[src/rtl/tenyr_reset_seq_pkg.sv]
// Shared definitions for the Tenyr reset/halt sequencer: halt bus layout
// and sequencer state encodings.
package tenyr_reset_seq_pkg;

    // Layout of the Tenyr core halt bus; the sequencer only owns HALT_SIM.
    localparam int HALTBUSWIDTH = 3;
    localparam int HALT_SIM     = 0;

    typedef enum logic [1:0] {
        S_HOLD   = 2'd0,
        S_PRE    = 2'd1,
        S_RUN    = 2'd2,
        S_HALTED = 2'd3
    } state_t;

    function automatic int max_int(input int a, input int b);
        return (a > b) ? a : b;
    endfunction

endpackage

[src/rtl/tenyr_reset_seq_watchdog.sv]
// Watchdog for the Tenyr reset sequencer: counts running cycles, is cleared
// by kick, and flags expiry when WD_CYCLES-1 is reached without a kick.
// Only instantiated when TENYR_RESETSEQ_WATCHDOG_EN is defined.
module reset_watchdog #(
    parameter int WD_CYCLES = 1024,
    parameter int CNT_W     = 11
) (
    input  logic clk,
    input  logic reset,
    input  logic enable,
    input  logic kick,
    output logic expire
);

    localparam logic [CNT_W-1:0] WD_LAST = CNT_W'(WD_CYCLES - 1);

    logic [CNT_W-1:0] count;

    // Expiry is decided in the same cycle the count hits its last value; a kick arriving then wins.
    always_comb begin
        expire = 1'b0;
        if (enable && !kick && (count == WD_LAST)) begin
            expire = 1'b1;
        end
    end

    // Counter only moves while the core runs, so it freezes during a debug halt.
    always_ff @(posedge clk) begin
        if (reset) begin
            count <= '0;
        end else if (enable) begin
            if (kick || expire) begin
                count <= '0;
            end else if (count != '1) begin
                count <= count + CNT_W'(1);
            end
        end
    end

endmodule

[src/rtl/tenyr_reset_seq.sv]
// Reset/halt sequencer for the Tenyr core. Produces cpu_reset_n and the halt
// bus from a synchronous system reset, and offers a debug halt handshake.
// Define TENYR_RESETSEQ_WATCHDOG_EN to add a kick-driven watchdog that
// re-runs the reset sequence on expiry.
module tenyr_reset_seq
    import tenyr_reset_seq_pkg::*;
#(
    parameter int HALT_CYCLES  = 40,
    parameter int RESET_CYCLES = 50,
    parameter int WD_CYCLES    = 1024
) (
    input  logic                    clk,
    input  logic                    reset,
    input  logic                    ext_halt_req,
    output logic                    ext_halt_ack,
    input  logic                    kick,
    output logic [HALTBUSWIDTH-1:0] halt,
    output logic                    cpu_reset_n,
    output logic                    running,
    output logic                    wd_timeout
);

    localparam int CNT_W = $clog2(max_int(RESET_CYCLES, WD_CYCLES)) + 1;
    localparam logic [CNT_W-1:0] HALT_LAST  = CNT_W'(HALT_CYCLES - 1);
    localparam logic [CNT_W-1:0] RESET_LAST = CNT_W'(RESET_CYCLES - 1);

    state_t                  state;
    state_t                  state_next;
    logic [CNT_W-1:0]        count;
    logic [CNT_W-1:0]        count_next;
    logic [HALTBUSWIDTH-1:0] halt_next;
    logic                    cpu_reset_n_next;
    logic                    ack_next;
    logic                    running_next;
    logic                    wd_expire;

`ifdef TENYR_RESETSEQ_WATCHDOG_EN
    reset_watchdog #(
        .WD_CYCLES (WD_CYCLES),
        .CNT_W     (CNT_W)
    ) u_watchdog (
        .clk    (clk),
        .reset  (reset),
        .enable (state == S_RUN),
        .kick   (kick),
        .expire (wd_expire)
    );
`else
    logic unused_kick;
    assign unused_kick = kick;
    assign wd_expire   = 1'b0;
`endif

    // Next state and counter; outputs are derived from the next state so they register in step with it.
    always_comb begin
        state_next       = state;
        count_next       = count;
        halt_next        = '0;
        cpu_reset_n_next = 1'b0;
        ack_next         = 1'b0;
        running_next     = 1'b0;

        case (state)
            S_HOLD: begin
                if (count != '1) begin
                    count_next = count + CNT_W'(1);
                end
                if (count == HALT_LAST) begin
                    state_next = S_PRE;
                end
            end
            S_PRE: begin
                if (count != '1) begin
                    count_next = count + CNT_W'(1);
                end
                if (count == RESET_LAST) begin
                    state_next = S_RUN;
                    count_next = '0;
                end
            end
            S_RUN: begin
                if (wd_expire) begin
                    state_next = S_HOLD;
                    count_next = '0;
                end else if (ext_halt_req) begin
                    state_next = S_HALTED;
                end
            end
            S_HALTED: begin
                if (!ext_halt_req) begin
                    state_next = S_RUN;
                end
            end
            default: begin
                state_next = S_HOLD;
                count_next = '0;
            end
        endcase

        halt_next[HALT_SIM] = (state_next == S_HOLD) || (state_next == S_HALTED);
        cpu_reset_n_next    = (state_next == S_RUN)  || (state_next == S_HALTED);
        ack_next            = (state_next == S_HALTED);
        running_next        = (state_next == S_RUN);
    end

    // State, counter and registered outputs; reset forces the held-in-reset values on the same edge.
    always_ff @(posedge clk) begin
        if (reset) begin
            state        <= S_HOLD;
            count        <= '0;
            halt         <= HALTBUSWIDTH'(1) << HALT_SIM;
            cpu_reset_n  <= 1'b0;
            ext_halt_ack <= 1'b0;
            running      <= 1'b0;
            wd_timeout   <= 1'b0;
        end else begin
            state        <= state_next;
            count        <= count_next;
            halt         <= halt_next;
            cpu_reset_n  <= cpu_reset_n_next;
            ext_halt_ack <= ack_next;
            running      <= running_next;
            wd_timeout   <= wd_expire;
        end
    end

endmodule

[config.mk]
export PLATFORM = asap7
export DESIGN_NAME = tenyr_reset_seq
export DESIGN_NICKNAME = d
export VERILOG_FILES = /design/src/rtl/tenyr_reset_seq_pkg.sv /design/src/rtl/tenyr_reset_seq_watchdog.sv /design/src/rtl/tenyr_reset_seq.sv
export SDC_FILE = /design/constraint.sdc
export NUM_CORES = 1
export LEC_CHECK = 0
export BUFFER_PORTS_ARGS = -buffer_cell BUFx2_ASAP7_75t_R
export CORE_ASPECT_RATIO = 1.2
export CORE_MARGIN = 0.75
export CORE_UTILIZATION = 40
export CORNER = BC
export CTS_CLUSTER_SIZE = 12
export DETAILED_ROUTE_END_ITERATION = 10
export GPL_ROUTABILITY_DRIVEN = 0
export MAX_ROUTING_LAYER = M5
export PLACE_DENSITY = 0.59
export SETUP_SLACK_MARGIN = 50.0
export SYNTH_ARGS = -nofsm -noshare
export SYNTH_HDL_FRONTEND = slang
export SYNTH_HIERARCHICAL = 1
export SYNTH_MINIMUM_KEEP_SIZE = 0
export SYNTH_SLANG_ARGS = --single-unit
[constraint.sdc]
# times in ps, capacitances in fF
create_clock -name clk -period 360 [get_ports clk]
set_input_delay 18 -clock clk [delete_from_list [all_inputs] [get_ports clk]]
set_output_delay 18 -clock clk [all_outputs]
set_load 2 [all_outputs]
[asap7_excerpts/config.mk]
# Excerpt of asap7/config.mk
# A value set with ?= is a default, which the design's own settings replace.
export DONT_USE_CELLS          = *x1p*_ASAP7* *xp*_ASAP7*
export DONT_USE_CELLS          += SDF* ICG*
export IO_PLACER_H             ?= M4
export IO_PLACER_V             ?= M5
export PLACE_DENSITY ?= 0.60
export MIN_ROUTING_LAYER       ?= M2
export MIN_CLK_ROUTING_LAYER   ?= M4
export MAX_ROUTING_LAYER       ?= M7
[asap7_excerpts/tech.lef]
# Excerpt of asap7/lef/asap7_tech_1x_201209.lef
LAYER M1
  TYPE ROUTING ;
  DIRECTION VERTICAL ;
  PITCH 0.036 ;
  WIDTH 0.018 ;
END M1
LAYER M2
  TYPE ROUTING ;
  DIRECTION HORIZONTAL ;
  WIDTH 0.018 ;
  PITCH 0.045 0.036 ;
END M2
LAYER M3
  TYPE ROUTING ;
  DIRECTION VERTICAL ;
  PITCH 0.036 ;
  WIDTH 0.018 ;
END M3
LAYER M4
  TYPE ROUTING ;
  DIRECTION HORIZONTAL ;
  PITCH 0.048 ;
  WIDTH 0.024 ;
END M4
LAYER M5
  TYPE ROUTING ;
  DIRECTION VERTICAL ;
  PITCH 0.048 ;
  WIDTH 0.024 ;
END M5
LAYER M6
  TYPE ROUTING ;
  DIRECTION HORIZONTAL ;
  PITCH 0.064 ;
  WIDTH 0.032 ;
END M6
LAYER M7
  TYPE ROUTING ;
  DIRECTION VERTICAL ;
  PITCH 0.064 ;
  WIDTH 0.032 ;
  TYPE ROUTING ;
  DIRECTION VERTICAL ;
END M7
# Excerpt of asap7/lef/asap7sc7p5t_28_R_1x_220121a.lef
SITE asap7sc7p5t
  CLASS CORE ;
  SIZE 0.054 BY 0.270 ;
END asap7sc7p5t
[asap7_excerpts/setRC.tcl]
# Excerpt of asap7/setRC.tcl
# Resistance in kohm and capacitance in fF, per um of wire. Final timing uses extracted values instead.
set_layer_rc -layer M2 -resistance 4.62311E-02 -capacitance 1.84542E-01
set_layer_rc -layer M3 -resistance 3.63251E-02 -capacitance 1.53955E-01
set_layer_rc -layer M4 -resistance 2.03083E-02 -capacitance 1.89434E-01
set_layer_rc -layer M5 -resistance 1.93005E-02 -capacitance 1.71593E-01
set_layer_rc -layer M6 -resistance 1.18619E-02 -capacitance 1.76146E-01
set_layer_rc -layer M7 -resistance 1.25311E-02 -capacitance 1.47030E-01
set_wire_rc -signal -resistance 3.23151E-02 -capacitance 1.73323E-01
set_wire_rc -clock -resistance 5.13971E-02 -capacitance 1.44549E-01
[asap7_excerpts/cells.lib]
/* An excerpt, not the whole library; the values are those that the flow read. It holds, for a
   selection of cell families, the type with the most total area after synthesis (run 1). It also
   covers part of the worst setup path after layout (run 1). Some of that path's arcs have their
   delay table, with only the index points near the path's slews and loads. Where several tables fit
   an arc's edges, the slowest sets its delay; tables that set no delay on this path are left out.
   All files have the units and conditions of the first. Everything else is left out. */
/* asap7/lib/NLDM/asap7sc7p5t_AO_RVT_FF_nldm_211120.lib.gz */
library (asap7sc7p5t_AO_RVT_FF_nldm_211120) {
  delay_model : table_lookup;
  capacitive_load_unit (1,ff);
  leakage_power_unit : "1pW";
  time_unit : "1ps";
  voltage_unit : "1V";
  nom_temperature : 0;
  nom_voltage : 0.77;
  operating_conditions (PVT_0P77V_0C) {
    process : 1;
    temperature : 0;
    voltage : 0.77;
  }
  lu_table_template (delay_template_7x7_x1) {
    variable_1 : input_net_transition;
    variable_2 : total_output_net_capacitance;
  }
  cell (AO21x1_ASAP7_75t_R) {
    area : 0.08748;
    leakage_power () {
      value : 82.0151;
    }
    pin (Y) {
      direction : output;
      function : "(A1 * A2) + (B)";
    }
    pin (A1) {
      direction : input;
      capacitance : 0.620008;
      rise_capacitance : 0.620008;
      fall_capacitance : 0.611597;
    }
    pin (A2) {
      direction : input;
      capacitance : 0.634173;
      rise_capacitance : 0.634173;
      fall_capacitance : 0.634001;
    }
    pin (B) {
      direction : input;
      capacitance : 0.634463;
      rise_capacitance : 0.626818;
      fall_capacitance : 0.634463;
    }
  }
  cell (AOI211x1_ASAP7_75t_R) {
    area : 0.17496;
    pin (Y) {
      direction : output;
      function : "(!A1 * !B * !C) + (!A2 * !B * !C)";
      timing () {
        related_pin : "B";
        timing_sense : negative_unate;
        timing_type : combinational;
        when : "(!A1 * A2 * !C)";
        cell_rise (delay_template_7x7_x1) {
          index_1 ("5, 10, 20");
          index_2 ("0.72, 1.44, 2.88");
          values ( \
            "9.34377, 12.1395, 17.6404", \
            "10.4852, 13.2972, 18.8207", \
            "12.3582, 15.5187, 21.1629" \
          );
        }
      }
    }
    pin (A1) {
      direction : input;
      capacitance : 0.91577;
      rise_capacitance : 0.9071;
      fall_capacitance : 0.91577;
    }
    pin (A2) {
      direction : input;
      capacitance : 0.997;
      rise_capacitance : 0.981187;
      fall_capacitance : 0.997;
    }
    pin (B) {
      direction : input;
      capacitance : 0.975073;
      rise_capacitance : 0.958762;
      fall_capacitance : 0.975073;
    }
    pin (C) {
      direction : input;
      capacitance : 1.05968;
      rise_capacitance : 1.05968;
      fall_capacitance : 1.05803;
    }
  }
}
/* asap7/lib/NLDM/asap7sc7p5t_INVBUF_RVT_FF_nldm_220122.lib.gz */
library (asap7sc7p5t_INVBUF_RVT_FF_nldm_211120) {
  cell (INVx1_ASAP7_75t_R) {
    area : 0.04374;
    leakage_power () {
      value : 32.6162;
    }
    pin (Y) {
      direction : output;
      function : "!A";
    }
    pin (A) {
      direction : input;
      capacitance : 0.683716;
      rise_capacitance : 0.683678;
      fall_capacitance : 0.683716;
    }
  }
}
/* asap7/lib/NLDM/asap7sc7p5t_OA_RVT_FF_nldm_211120.lib.gz */
library (asap7sc7p5t_OA_RVT_FF_nldm_211120) {
  lu_table_template (delay_template_7x7_x1) {
    variable_1 : input_net_transition;
    variable_2 : total_output_net_capacitance;
  }
  cell (OA211x2_ASAP7_75t_R) {
    area : 0.11664;
    pin (Y) {
      direction : output;
      function : "(A1 * B * C) + (A2 * B * C)";
      timing () {
        related_pin : "B";
        timing_sense : positive_unate;
        timing_type : combinational;
        when : "(A1 * A2 * C)";
        cell_fall (delay_template_7x7_x1) {
          index_1 ("20, 40, 80");
          index_2 ("1.44, 2.88");
          values ( \
            "30.2822, 33.1619", \
            "37.2423, 40.0897", \
            "48.6831, 51.7503" \
          );
        }
      }
    }
    pin (A1) {
      direction : input;
      capacitance : 0.541166;
      rise_capacitance : 0.536639;
      fall_capacitance : 0.541166;
    }
    pin (A2) {
      direction : input;
      capacitance : 0.570419;
      rise_capacitance : 0.570067;
      fall_capacitance : 0.570419;
    }
    pin (B) {
      direction : input;
      capacitance : 0.437017;
      rise_capacitance : 0.437017;
      fall_capacitance : 0.430291;
    }
    pin (C) {
      direction : input;
      capacitance : 0.447261;
      rise_capacitance : 0.447261;
      fall_capacitance : 0.439142;
    }
  }
}
/* asap7/lib/NLDM/asap7sc7p5t_SIMPLE_RVT_FF_nldm_211120.lib.gz */
library (asap7sc7p5t_SIMPLE_RVT_FF_nldm_250407) {
  lu_table_template (delay_template_7x7) {
    variable_1 : input_net_transition;
    variable_2 : total_output_net_capacitance;
  }
  cell (AND3x1_ASAP7_75t_R) {
    area : 0.08748;
    cell_leakage_power : 64.4823;
    leakage_power () {
      value : 64.4823;
    }
    pin (Y) {
      direction : output;
      function : "(A * B * C)";
    }
    pin (A) {
      direction : input;
      capacitance : 0.653322;
      rise_capacitance : 0.652422;
      fall_capacitance : 0.653322;
    }
    pin (B) {
      direction : input;
      capacitance : 0.612447;
      rise_capacitance : 0.612447;
      fall_capacitance : 0.601276;
    }
    pin (C) {
      direction : input;
      capacitance : 0.645417;
      rise_capacitance : 0.645417;
      fall_capacitance : 0.633478;
    }
  }
  cell (NAND2x1_ASAP7_75t_R) {
    area : 0.08748;
    cell_leakage_power : 73.0228;
    leakage_power () {
      value : 73.0228;
    }
    pin (Y) {
      direction : output;
      function : "(!A) + (!B)";
    }
    pin (A) {
      direction : input;
      capacitance : 1.07898;
      rise_capacitance : 1.07898;
      fall_capacitance : 1.04531;
    }
    pin (B) {
      direction : input;
      capacitance : 1.08055;
      rise_capacitance : 1.07894;
      fall_capacitance : 1.08055;
    }
  }
  cell (OR4x1_ASAP7_75t_R) {
    area : 0.10206;
    pin (Y) {
      direction : output;
      function : "(A) + (B) + (C) + (D)";
      timing () {
        related_pin : "C";
        timing_sense : positive_unate;
        timing_type : combinational;
        cell_fall (delay_template_7x7) {
          index_1 ("10, 20, 40");
          index_2 ("5.76, 11.52, 23.04");
          values ( \
            "41.4054, 55.5268, 82.4623", \
            "43.1719, 57.2928, 84.2386", \
            "46.3987, 60.5524, 87.5018" \
          );
        }
      }
    }
    pin (A) {
      direction : input;
      capacitance : 0.65693;
      rise_capacitance : 0.65693;
      fall_capacitance : 0.65538;
    }
    pin (B) {
      direction : input;
      capacitance : 0.613645;
      rise_capacitance : 0.602144;
      fall_capacitance : 0.613645;
    }
    pin (C) {
      direction : input;
      capacitance : 0.612334;
      rise_capacitance : 0.599666;
      fall_capacitance : 0.612334;
    }
    pin (D) {
      direction : input;
      capacitance : 0.630443;
      rise_capacitance : 0.61667;
      fall_capacitance : 0.630443;
    }
  }
  cell (OR5x1_ASAP7_75t_R) {
    area : 0.11664;
    pin (Y) {
      direction : output;
      function : "(A) + (B) + (C) + (D) + (E)";
      timing () {
        related_pin : "B";
        timing_sense : positive_unate;
        timing_type : combinational;
        cell_fall (delay_template_7x7) {
          index_1 ("20, 40, 80");
          index_2 ("1.44, 2.88, 5.76");
          values ( \
            "33.8186, 38.9584, 47.469", \
            "37.9151, 43.0967, 51.6327", \
            "44.2135, 49.5397, 58.2588" \
          );
        }
      }
    }
    pin (A) {
      direction : input;
      capacitance : 0.56734;
      rise_capacitance : 0.56734;
      fall_capacitance : 0.565436;
    }
    pin (B) {
      direction : input;
      capacitance : 0.522478;
      rise_capacitance : 0.511084;
      fall_capacitance : 0.522478;
    }
    pin (C) {
      direction : input;
      capacitance : 0.520474;
      rise_capacitance : 0.508527;
      fall_capacitance : 0.520474;
    }
    pin (D) {
      direction : input;
      capacitance : 0.52088;
      rise_capacitance : 0.508005;
      fall_capacitance : 0.52088;
    }
    pin (E) {
      direction : input;
      capacitance : 0.561649;
      rise_capacitance : 0.547954;
      fall_capacitance : 0.561649;
    }
  }
}
/* asap7/lib/NLDM/asap7sc7p5t_SEQ_RVT_FF_nldm_220123.lib */
library (asap7sc7p5t_SEQ_RVT_FF_nldm_220123) {
  lu_table_template (delay_template_7x7) {
    variable_1 : input_net_transition;
    variable_2 : total_output_net_capacitance;
  }
  cell (DFFHQNx1_ASAP7_75t_R) {
    area : 0.2916;
    leakage_power () {
      value : 150.698;
    }
    pin (QN) {
      direction : output;
      function : "IQN";
      timing () {
        related_pin : "CLK";
        timing_sense : non_unate;
        timing_type : rising_edge;
        cell_fall (delay_template_7x7) {
          index_1 ("20, 40");
          index_2 ("2.88, 5.76, 11.52");
          values ( \
            "45.8049, 54.6668, 69.46", \
            "49.7248, 58.5865, 73.3693" \
          );
        }
      }
    }
    pin (CLK) {
      direction : input;
      capacitance : 0.52201;
      rise_capacitance : 0.517449;
      fall_capacitance : 0.52201;
    }
    pin (D) {
      direction : input;
      capacitance : 0.62135;
      rise_capacitance : 0.62135;
      fall_capacitance : 0.619256;
    }
    ff (IQN,IQNN) {
      clocked_on : "CLK";
      next_state : "!D";
    }
  }
}
======== The excerpt's cells in the synthesized netlist (run 1) ========
instances and area
  library cell                   count  area (µm²)
  DFFHQNx1                       16     4.666
  AND3x1                         8      0.700
  INVx1                          14     0.612
  AO21x1                         6      0.525
  AOI211x1                       3      0.525
  NAND2x1                        6      0.525
  OR4x1                          5      0.510
  OA211x2                        4      0.467
  OR5x1                          2      0.233
  types not in the excerpt (18)  39     3.966
  all cells                      103    12.728

======== Slew, load and delay along the final worst setup path (run 1) ========
Extracted parasitics: loads include the wires, and delays are computed at the effective capacitance, not at the whole load.
launch
  kind .................................... register to register
  launch clock arrival .................... 32.2 ps
arc by arc
  library cell  arc        transitions   wire delay to the input (ps)  input slew (ps)  load capacitance (fF)  cell delay (ps)  output arrival (ps)
  DFFHQNx1      CLK to QN  rise to fall  0.0                           20.8             6.48                   56.4             88.6
  OR5x1         B to Y     fall to fall  0.7                           43.0             4.20                   47.3             136.5
  OR4x1         C to Y     fall to fall  0.5                           31.0             7.74                   49.3             186.3
  OA211x2       B to Y     fall to fall  1.2                           46.5             1.08                   38.3             225.9
  AOI211x1      B to Y     fall to rise  0.1                           10.4             0.77                   10.8             236.7
end of the path
  arrival time ............................ 236.8 ps
  required time ........................... 382.2 ps
  setup slack ............................. 145.5 ps

==> metrics.csv, run 1 <==
stage,metric,value,unit
run_status,status,"finished, final reports clean",
sta,finalHoldViolations,0,
sta,period_needed,214.5,ps
placed_design,portBuffers,6,
flow_run,cap_violations,0,
routing,wl_per_cell,1.369,um
logic_synthesis,synth-compound-area-share,21.31,%
placed_design,dp_hpwl,142.9,um
sta,worst_slew_pin_slew,74.59,ps
sta,finalCritPeriodShare,59.59,%
global_route,grt_pass1_wl,335,um
logic_synthesis,yosys.area_share.adder,0,%
routing,top_layer_used,M5,
routing,drt_iter0_markers,20,
finish,multiInputGateArea,6.517,um2
finish,diodes,0,
logic_synthesis,yosys.area_share.simple,28.64,%
routing,ant_nets,0,
logic_synthesis,yosysWarnings,32,
pwr,powerDensity,7783,nW/um2
logic_synthesis,yosys-top-cells-count,"16 x DFFHQNx1, 14 x INVx1, 8 x AND3x1",
finish,area_delta_synth_final,9.511,%
routing,wirelength,204,um
sta,report.final.setup_viol,0,
finish,nets,111,
setup_path,critPathTopFamily,simple AND/OR/NAND/NOR gates,
clock_network,clkLatencyLatePin,32,ps
finish,drive_gt1_share,21.90,%
setup_path,path_depth,4,
sta,slew_headroom,76.69,%
floorplanning,die_w,6.649,um
clock_network,clk_pin_slew,21,ps
setup_path,arrival,237,ps
setup_path,reg2reg_depth,4,
clock_network,cts-htree-levels,1,
pwr,p_leak,7.734,nW
sta,finalClockSkew,2.620,ps
logic_synthesis,synth-xor-area-share,1.260,%
floorplanning,row_count,22,
clock_network,cts-root-buf,BUFx2,
placed_design,dpl.cell_count,145,
setup_path,path_buf_inv,0,
setup_path,cpMaxStageDelayCell,DFFHQNx1,
clock_network,postCtsSetupBuffers,0,
logic_synthesis,syn_area,12.73,um2
floorplanning,die_y,7.679,um
global_route,track_usage,6.922,%
logic_synthesis,ys_ff_latch,16,
clock_network,cts_buffer_depth,2,
clock_network,clock-sinks,16,
finish,seq_area,4.666,um2
logic_synthesis,synth.top_cell.area_share,36.66,%
logic_synthesis,synth-seq-area-share,36.66,%
setup_path,startpoint_type,register,
floorplanning,dieArea,51.06,um2
logic_synthesis,syn_inst,103,
routing,dr_wl_m4,14,um
routing,routed_via_density,5.906,
setup_path,path_cells,"OR5x1, OR4x1, OA211x2, AOI211x1",
clock_network,cts_tree,built,
logic_synthesis,ys_top_cells_by_area,"DFFHQNx1 37%, AND3x1 5.5%, INVx1 4.8%, AO21x1 4.1%, AOI211x1 4.1%",
floorplanning,start_util,41.77,%
finish,fin_cells,149,
logic_synthesis,yosys.cell_count.top_type,DFFHQNx1,
sta,setup_tns,0,ps
global_route,grt_max_degree,15,
setup_path,crit_path_end_kind,register,
floorplanning,fp.coreArea,30.47,um2
logic_synthesis,avgSynthCellArea,0.1236,um2
logic_synthesis,synth_top_area_cell,DFFHQNx1,
logic_synthesis,synth_comb_area_leader,simple AND/OR/NAND/NOR gates,
setup_path,required,382,ps
finish,fillCellCount,159,
clock_network,numCtsBuffers,3,
pwr,ir_worst_vdd,3136,uV
logic_synthesis,ys_async_sr_fraction,0,%
min_path,whs_path_depth,2,
routing,wl_m2,86,um
global_route,grt_pass1_vias,803,
clock_network,cts_resized,0,
min_path,worst_hold_path_type,in -> reg,
setup_path,path_max_fanout,8,
routing,wl_m3,98,um
clock_network,hold_buffers,1,
routing,drtPass1Iterations,2,
setup_path,path_class,reg -> reg,
routing,drc,0,
setup_path,slowest_delay,56,ps
logic_synthesis,ys_types,27,
sta,fmax,4661,MHz
sta,slew_viol_final,0,
routing,via_count,880,
logic_synthesis,synth_ff_type,DFFHQNx1,
sta,rsz0062_at_grt,no,
global_route,grt_overflow,0,
floorplanning,pin_count,11,
==> final timing paths <==
path                   from        end  slack (ps)
setup reg to reg   count[1]   count[1]         145
setup / recovery   count[1]   count[1]         145
hold reg to reg   count[10]  count[10]          44
hold / removal        reset  count[10]           4
==> kinds of logic after synthesis <==
| logic type | after synthesis |
|---|---|
| buf+inv | 24 |
| flops | 16 |
| xor+xnor | 1 |
| compound gates | 23 |
| simple gates | 38 |
| other cells | 1 |
==> where the power goes <==
part	total (W)	switching (W)	internal, W
registers	0.0000694	0.00000188	0.0000675
clock network	0.0000323	0.0000209	0.0000114
logic	0.00000676	0.00000391	0.00000285
total	0.000108	0.0000267	0.0000818
==> worst register-to-register path, stage delays in order, from the launching register on <==
cell      delay (ps)
DFFHQNx1          56
OR5x1             48
OR4x1             50
OA211x2           40
AOI211x1          11
==> through the flow <==
step / hold slack [ps] / utilization [%] / setup slack [ps] / area [um2] / total power [W]
2_1_floorplan: 18.01 / - / 172.4 / 12.82 / 0.00007942
3_3_place_gp: 32.72 / 44.78 / 150.6 / 13.65 / 0.00007846
3_5_place_dp: 32.99 / 44.78 / 149.8 / 13.65 / 0.00007852
4_1_cts: 3.276 / 45.74 / 146.5 / 13.94 / 0.0001093
5_1_grt: 4.663 / 45.74 / 140.7 / 13.94 / 0.0001113
6_report: 4.441 / 45.74 / 145.5 / 13.94 / 0.0001085
==> cell type report <==
class	count	area share (%)
flip-flops and latches	16	33.47
inverters	14	4.393
tie cells	3	0.9414
repair buffers	7	3.661
multi-input cells	62	46.76
clock buffers	3	1.569
well taps	44	9.205
==> flip-flops by register name, summed over array words and instances, names as in the netlist <==
signal and count:
cpu_reset_n 1, halt 1, running 1, ext_halt_ack 1, count 11, state 1
==> per-layer routing <==
layer / GRT usage [%] / up-vias
M1: - / 360
M2: 11.78 / 481
M3: 10.38 / 33
M4: 1.712 / 6
M5: 2.115 / 0
M6: - / 0
M7: - / -
==> placed cells by master (no fill, tap or decap), types with 3 or more instances in the layout <==
cell and count:
DFFHQNx1 16, OA211x2 4, OR4x1 5, AND3x1 8, TIELOx1 3, AND2x2 3
INVx1 14, OAI21x1 4, AOI211x1 3, OR3x1 5, AO21x1 6, BUFx2 10
NAND2x1 6
Power figures use the tool's default switching activity.
==> inputs of run 2 (changes only) <==
clock period = 210 ps   (was 360 ps; I/O delays follow)
==> metrics.csv, run 2 (same netlist as run 1, synthesis figures left out) <==
stage,metric,value,unit
routing,via_count,969,
sta,setup_tns,0,ps
finish,regMostFlops,count,
global_route,grt_pass1_vias,940,
min_path,hp-start,reset,
sta,finalClockSkew,2.164,ps
flow_run,cap_violations,0,
global_route,use_m4,2.055,%
floorplanning,fp.coreArea,30.47,um2
sta,slew_headroom,87.15,%
global_route,grt_overflow,0,
placed_design,portBuffers,6,
clock_network,numCtsBuffers,3,
min_path,whs_path_depth,2,
floorplanning,die_y,7.679,um
routing,ant_nets,0,
finish,diodes,0,
global_route,grt_pass1_wl,387,um
sta,finalCritPeriodShare,82.52,%
clock_network,cts-htree-levels,1,
sta,report.final.setup_viol,0,
floorplanning,die_w,6.649,um
finish,seq_area,4.680,um2
routing,wirelength,225,um
routing,wl_per_cell,1.355,um
finish,nets,127,
setup_path,crit_path_end_kind,register,
sta,worst_slew_pin_slew,41.13,ps
clock_network,clock-sinks,16,
finish,largest_reg_flops,11,
finish,final_common_cell,DFFHQNx1,
floorplanning,start_util,41.77,%
floorplanning,pin_count,11,
global_route,grt_use_m3,13.14,%
finish,multiInputGateArea,6.590,um2
setup_path,path_class,reg -> reg,
pwr,powerDensity,13010,nW/um2
floorplanning,row_count,22,
clock_network,clkLatencyLatePin,33,ps
setup_path,rr_endpoint,count[6],
floorplanning,dieArea,51.06,um2
pwr,p_leak,10.23,nW
sta,layout_setup_ws,36.71,ps
placed_design,dpl.cell_count,156,
min_path,worst_hold_path_type,in -> reg,
finish,area_delta_synth_final,22.34,%
setup_path,reg2reg_depth,5,
setup_path,r2r_start,count[4],
setup_path,arrival,199,ps
setup_path,r2r_slack,37,ps
sta,fmax,5771,MHz
setup_path,required,236,ps
routing,drc,0,
setup_path,path_max_fanout,6,
finish,fillCellCount,173,
min_path,whs_endpoint,halt[0],
sta,period_needed,173.3,ps
finish,layout_common_cells,"15 x DFFHQNx1, 14 x INVx1, 13 x BUFx3",
routing,drtPass1Iterations,2,
finish,fin_cells,166,
pwr,ir_worst_vdd,6071,uV
finish,drive_gt1_share,35.25,%
sta,finalHoldViolations,0,
clock_network,cts_tree,built,
run_status,status,"finished, final reports clean",
sta,rsz0062_at_grt,yes,
clock_network,cts_buffer_depth,2,
global_route,busiest_layer,M3,
global_route,grt_max_degree,14,
sta,hold_ws,1.864,ps
placed_design,dp_hpwl,165.2,um
placed_design,post-place-ws,18.68,ps
global_route,grtUsagem2,12.19,%
routing,routed_via_density,5.837,
clock_network,cts-root-buf,BUFx2,
global_route,track_usage,7.983,%
clock_network,clk_pin_slew,21,ps
routing,drt_iter0_markers,28,
setup_path,startpoint_type,register,
sta,slew_viol_final,0,
run 2: cell types whose count changed in the layout (fill, tap and decap cells not counted):
cell	before	now
BUFx3	0	13
BUFx2	10	12
BUFx4f	0	1
BUFx6f	0	1
DFFHQNx1	16	15
DFFHQNx2	0	1
NAND2x1	6	5
NAND2x2	0	1
OR4x1	5	4
OR4x2	1	2
run 2: how the worst max path moves through the flow:
stage	startpoint	end	cells past startpoint
after floorplan	count[2]	count[1]	5
after global placement	count[2]	count[1]	4
after detailed placement	count[2]	count[1]	4
after CTS	count[4]	count[6]	5
after global routing	count[3]	count[1]	4
final	count[4]	count[6]	5
run 2: final cells by class:
class                      count  share of cell area, %
inverter                      14                  3.933
multi-input combinational     62                  42.32
timing repair buffer          23                  12.45
tie                            3                 0.8427
tap                           44                  8.240
clock buffer                   4                  2.154
sequential                    16                  30.06
run 2: power breakdown:
group          total [W]  internal (W)  switching, W
Sequential      0.000117      0.000116   0.000000834
Combinational  0.0000170    0.00000725    0.00000978
Clock          0.0000689     0.0000308     0.0000381
Total           0.000203      0.000154     0.0000487
run 2: metal layers:
layer  vias to the layer above  part of all wire (%)  wire (um)
M6                           0                     0          0
M7                           -                     0          0
M2                         514                    36         82
M3                          54                    54        121
M4                           8                   7.1         16
M1                         393                     -          -
M5                           0                   2.2          5
run 2: timing repair:
action	4_1_cts	5_1_grt
endpoints found under the hold margin	6	1
gates resized for setup	2	0
pin swaps	9	2
setup buffers	2	1
endpoints found under the setup margin	13	14
hold buffers	2	1
run 2: critical path, stage by stage, from the launching register on:
cell	delay, ps
DFFHQNx1	41
OR5x1	40
OR4x2	41
BUFx6f	18
NAND2x1	7
OA211x2	19
run 2: per-stage QoR:
step	utilization (%)	power, W	instance area, um2
floorplan	-	0.0001363	12.85
global placement	47.99	0.0001369	14.62
detailed placement	47.99	0.0001371	14.62
CTS	50.57	0.0002035	15.41
global route	51.10	0.0002085	15.57
finish	51.10	0.0002026	15.57
==> inputs of run 3 (changes only) <==
ABC_AREA = 1   (was not set)
clock period = 170 ps   (was 210 ps; I/O delays follow)
==> metrics.csv, run 3 <==
stage,metric,value,unit
routing,routed_via_density,4.928,
sta,setup_tns,0,ps
sta,hold_ws,4.995,ps
setup_path,path_class,reg -> reg,
routing,wl_per_cell,1.221,um
logic_synthesis,yosysWarnings,32,
finish,final_common_cell,BUFx3,
pwr,power_frac_seq,57.2,%
floorplanning,fp.coreArea,33.53,um2
placed_design,dp_hpwl,176.6,um
routing,dr_wl_m4,10,um
pwr,netSwitchingPower,0.00006537,W
floorplanning,start_util,42.00,%
pwr,powerDensity,13320,nW/um2
min_path,worst_hold_path_type,in -> reg,
clock_network,numCtsBuffers,3,
routing,wl_m3,129,um
global_route,grt_pass1_wl,405,um
sta,period_needed,158.5,ps
floorplanning,die_w,6.916,um
logic_synthesis,ys_top_cells_by_area,"DFFHQNx1 33%, NAND2x1 12%, AOI21x1 9.1%, NOR2x2 6.2%, OAI21x1 5.0%",
setup_path,path_max_fanout,2,
sta,slew_headroom,86.71,%
global_route,grt_max_degree,12,
floorplanning,dieArea,55.32,um2
global_route,grt_overflow,0,
logic_synthesis,synth_ff_type,DFFHQNx1,
floorplanning,row_count,23,
pwr,power_frac_comb,12.2,%
finish,largest_reg_flops,11,
setup_path,r2r_slack,12,ps
logic_synthesis,ys_ff_latch,16,
pwr,clkPwrFrac,30.6,%
clock_network,clock-sinks,16,
pwr,ir_worst_vdd,7306,uV
setup_path,crit_path_end_kind,register,
logic_synthesis,ys_types,22,
sta,slew_viol_final,0,
sta,finalCritPeriodShare,93.22,%
routing,wirelength,238,um
sta,finalHoldViolations,0,
pwr,p_int,0.0001911,W
sta,rsz0062_at_grt,yes,
clock_network,clkLatencyLatePin,33,ps
logic_synthesis,synth.top_cell.area_share,33.13,%
global_route,track_usage,7.510,%
logic_synthesis,yosys-top-cells-count,"20 x NAND2x1, 16 x DFFHQNx1, 13 x INVx1",
flow_run,cap_violations,0,
clock_network,cts_tree,built,
logic_synthesis,syn_area,14.08,um2
setup_path,rr_endpoint,state[0],
logic_synthesis,synth_top_area_cell,DFFHQNx1,
setup_path,startpoint_type,register,
placed_design,portBuffers,6,
finish,diodes,0,
sta,finalClockSkew,3.196,ps
global_route,grt_pass1_vias,945,
clock_network,cts-root-buf,BUFx2,
sta,report.final.setup_viol,0,
logic_synthesis,yosys.cell_count.top_type,NAND2x1,
clock_network,cts-htree-levels,1,
finish,area_delta_synth_final,36.75,%
pwr,p_sw_share,25.49,%
logic_synthesis,syn_inst,113,
logic_synthesis,avgSynthCellArea,0.1246,um2
min_path,whs_path_depth,4,
routing,ant_nets,0,
routing,drtPass1Iterations,2,
min_path,whs_endpoint,ext_halt_ack,
clock_network,clk_pin_slew,21,ps
run_status,status,"finished, final reports clean",
logic_synthesis,synth-seq-area-share,33.13,%
floorplanning,pin_count,11,
setup_path,arrival,182,ps
routing,wl_m2,91,um
clock_network,cts_buffer_depth,2,
finish,regMostFlops,count,
floorplanning,die_y,7.999,um
setup_path,reg2reg_depth,7,
routing,via_count,961,
pwr,p_leak,13.97,nW
routing,drc,0,
sta,worst_slew_pin_slew,42.53,ps
finish,nets,154,
routing,top_layer_used,M5,
finish,layout_common_cells,"24 x BUFx3, 16 x NAND2x1, 13 x DFFHQNx1",
pwr,power,0.0002565,W
setup_path,required,193,ps
logic_synthesis,ys_async_sr_fraction,0,%
setup_path,r2r_start,count[3],
finish,drive_gt1_share,51.01,%
routing,drt_iter0_markers,7,
min_path,hp-start,ext_halt_req,
sta,fmax,6310,MHz
[run 3: cell types whose count changed after synthesis, moves of 5 or more]
cell,before,now
AND3x1,8,0
NOR2x2,0,6
AOI21x1,2,11
NOR2x1,2,7
NAND2x1,6,20
[run 3: layer usage]
metal | GRT usage [%] | up-vias
M1 | - | 416
M2 | 10.95 | 514
M3 | 12.63 | 24
M4 | 1.701 | 7
M5 | 2.648 | 0
M6 | - | 0
M7 | - | -
[run 3: cell type report]
cell class                 instances  area [um2]
clock buffer                       4      0.2916
sequential                        16       4.709
timing repair buffer              36       3.266
fill                             194       14.27
inverter                          14      0.6853
multi-input combinational         76       8.835
tie                                3      0.1312
tap                               46       1.341
[run 3: timing repair]
action / in CTS / in global routing
setup buffers: 13 / 3
resized for setup: 10 / 5
endpoints found under the setup margin: 16 / 16
pin swaps: 14 / 15
hold buffers: 2 / 0
hold endpoints to repair: 2 / 0
[run 3: cell families (layout without fill, tap and decap cells)]
group / after synthesis / in the layout / synth area share, %
AO/OA/AOI/OAI: 24 / 24 / 18.84
AND/OR/NAND/NOR: 50 / 50 / 37.37
buffers and inverters: 20 / 54 / 8.075
other: 1 / 3 / 0.3106
XOR/XNOR: 2 / 2 / 2.277
flip-flops: 16 / 16 / 33.13
[run 3: power groups by stage]
stage	Sequential [W]	Combinational, W	Clock (W)
finish	0.000147	0.0000313	0.0000786
global route	0.000147	0.0000327	0.0000840
CTS	0.000146	0.0000301	0.0000802
detailed placement	0.000152	0.0000236	0
global placement	0.000152	0.0000236	0
floorplan	0.000152	0.0000196	0
[run 3: worst max-delay path by stage]
| stage | startpoint | to | slack, ps | cells after the start |
|---|---|---|---|---|
| floorplan | count[0] | count[9] | 0.5 | 8 |
| global placement | count[1] | count[9] | 9 | 8 |
| detailed placement | count[1] | count[9] | 6 | 8 |
| CTS | count[1] | count[9] | 14 | 8 |
| global route | count[3] | count[4] | 8 | 7 |
| finish | count[3] | state[0] | 12 | 7 |
[run 3: stage by stage]
| stage | instance area (um2) | util (%) | cells | worst slack, ps |
|---|---|---|---|---|
| 2_1_floorplan | 14.24 | - | 115 | 0.5218 |
| 3_3_place_gp | 16.58 | 49.43 | 173 | 8.828 |
| 3_5_place_dp | 16.58 | 49.43 | 173 | 5.647 |
| 4_1_cts | 18.72 | 55.83 | 192 | 14.03 |
| 5_1_grt | 19.26 | 57.43 | 195 | 7.907 |
| 6_report | 19.26 | 57.43 | 195 | 11.52 |
[run 3: worst max-delay path, stage by stage, from the launching register on]
cell      delay (ps)
DFFHQNx1          48
BUFx3             18
BUFx3             13
BUFx6f            12
NAND2x2            5
OR4x1             25
OA21x2            20
AOI21x1            8
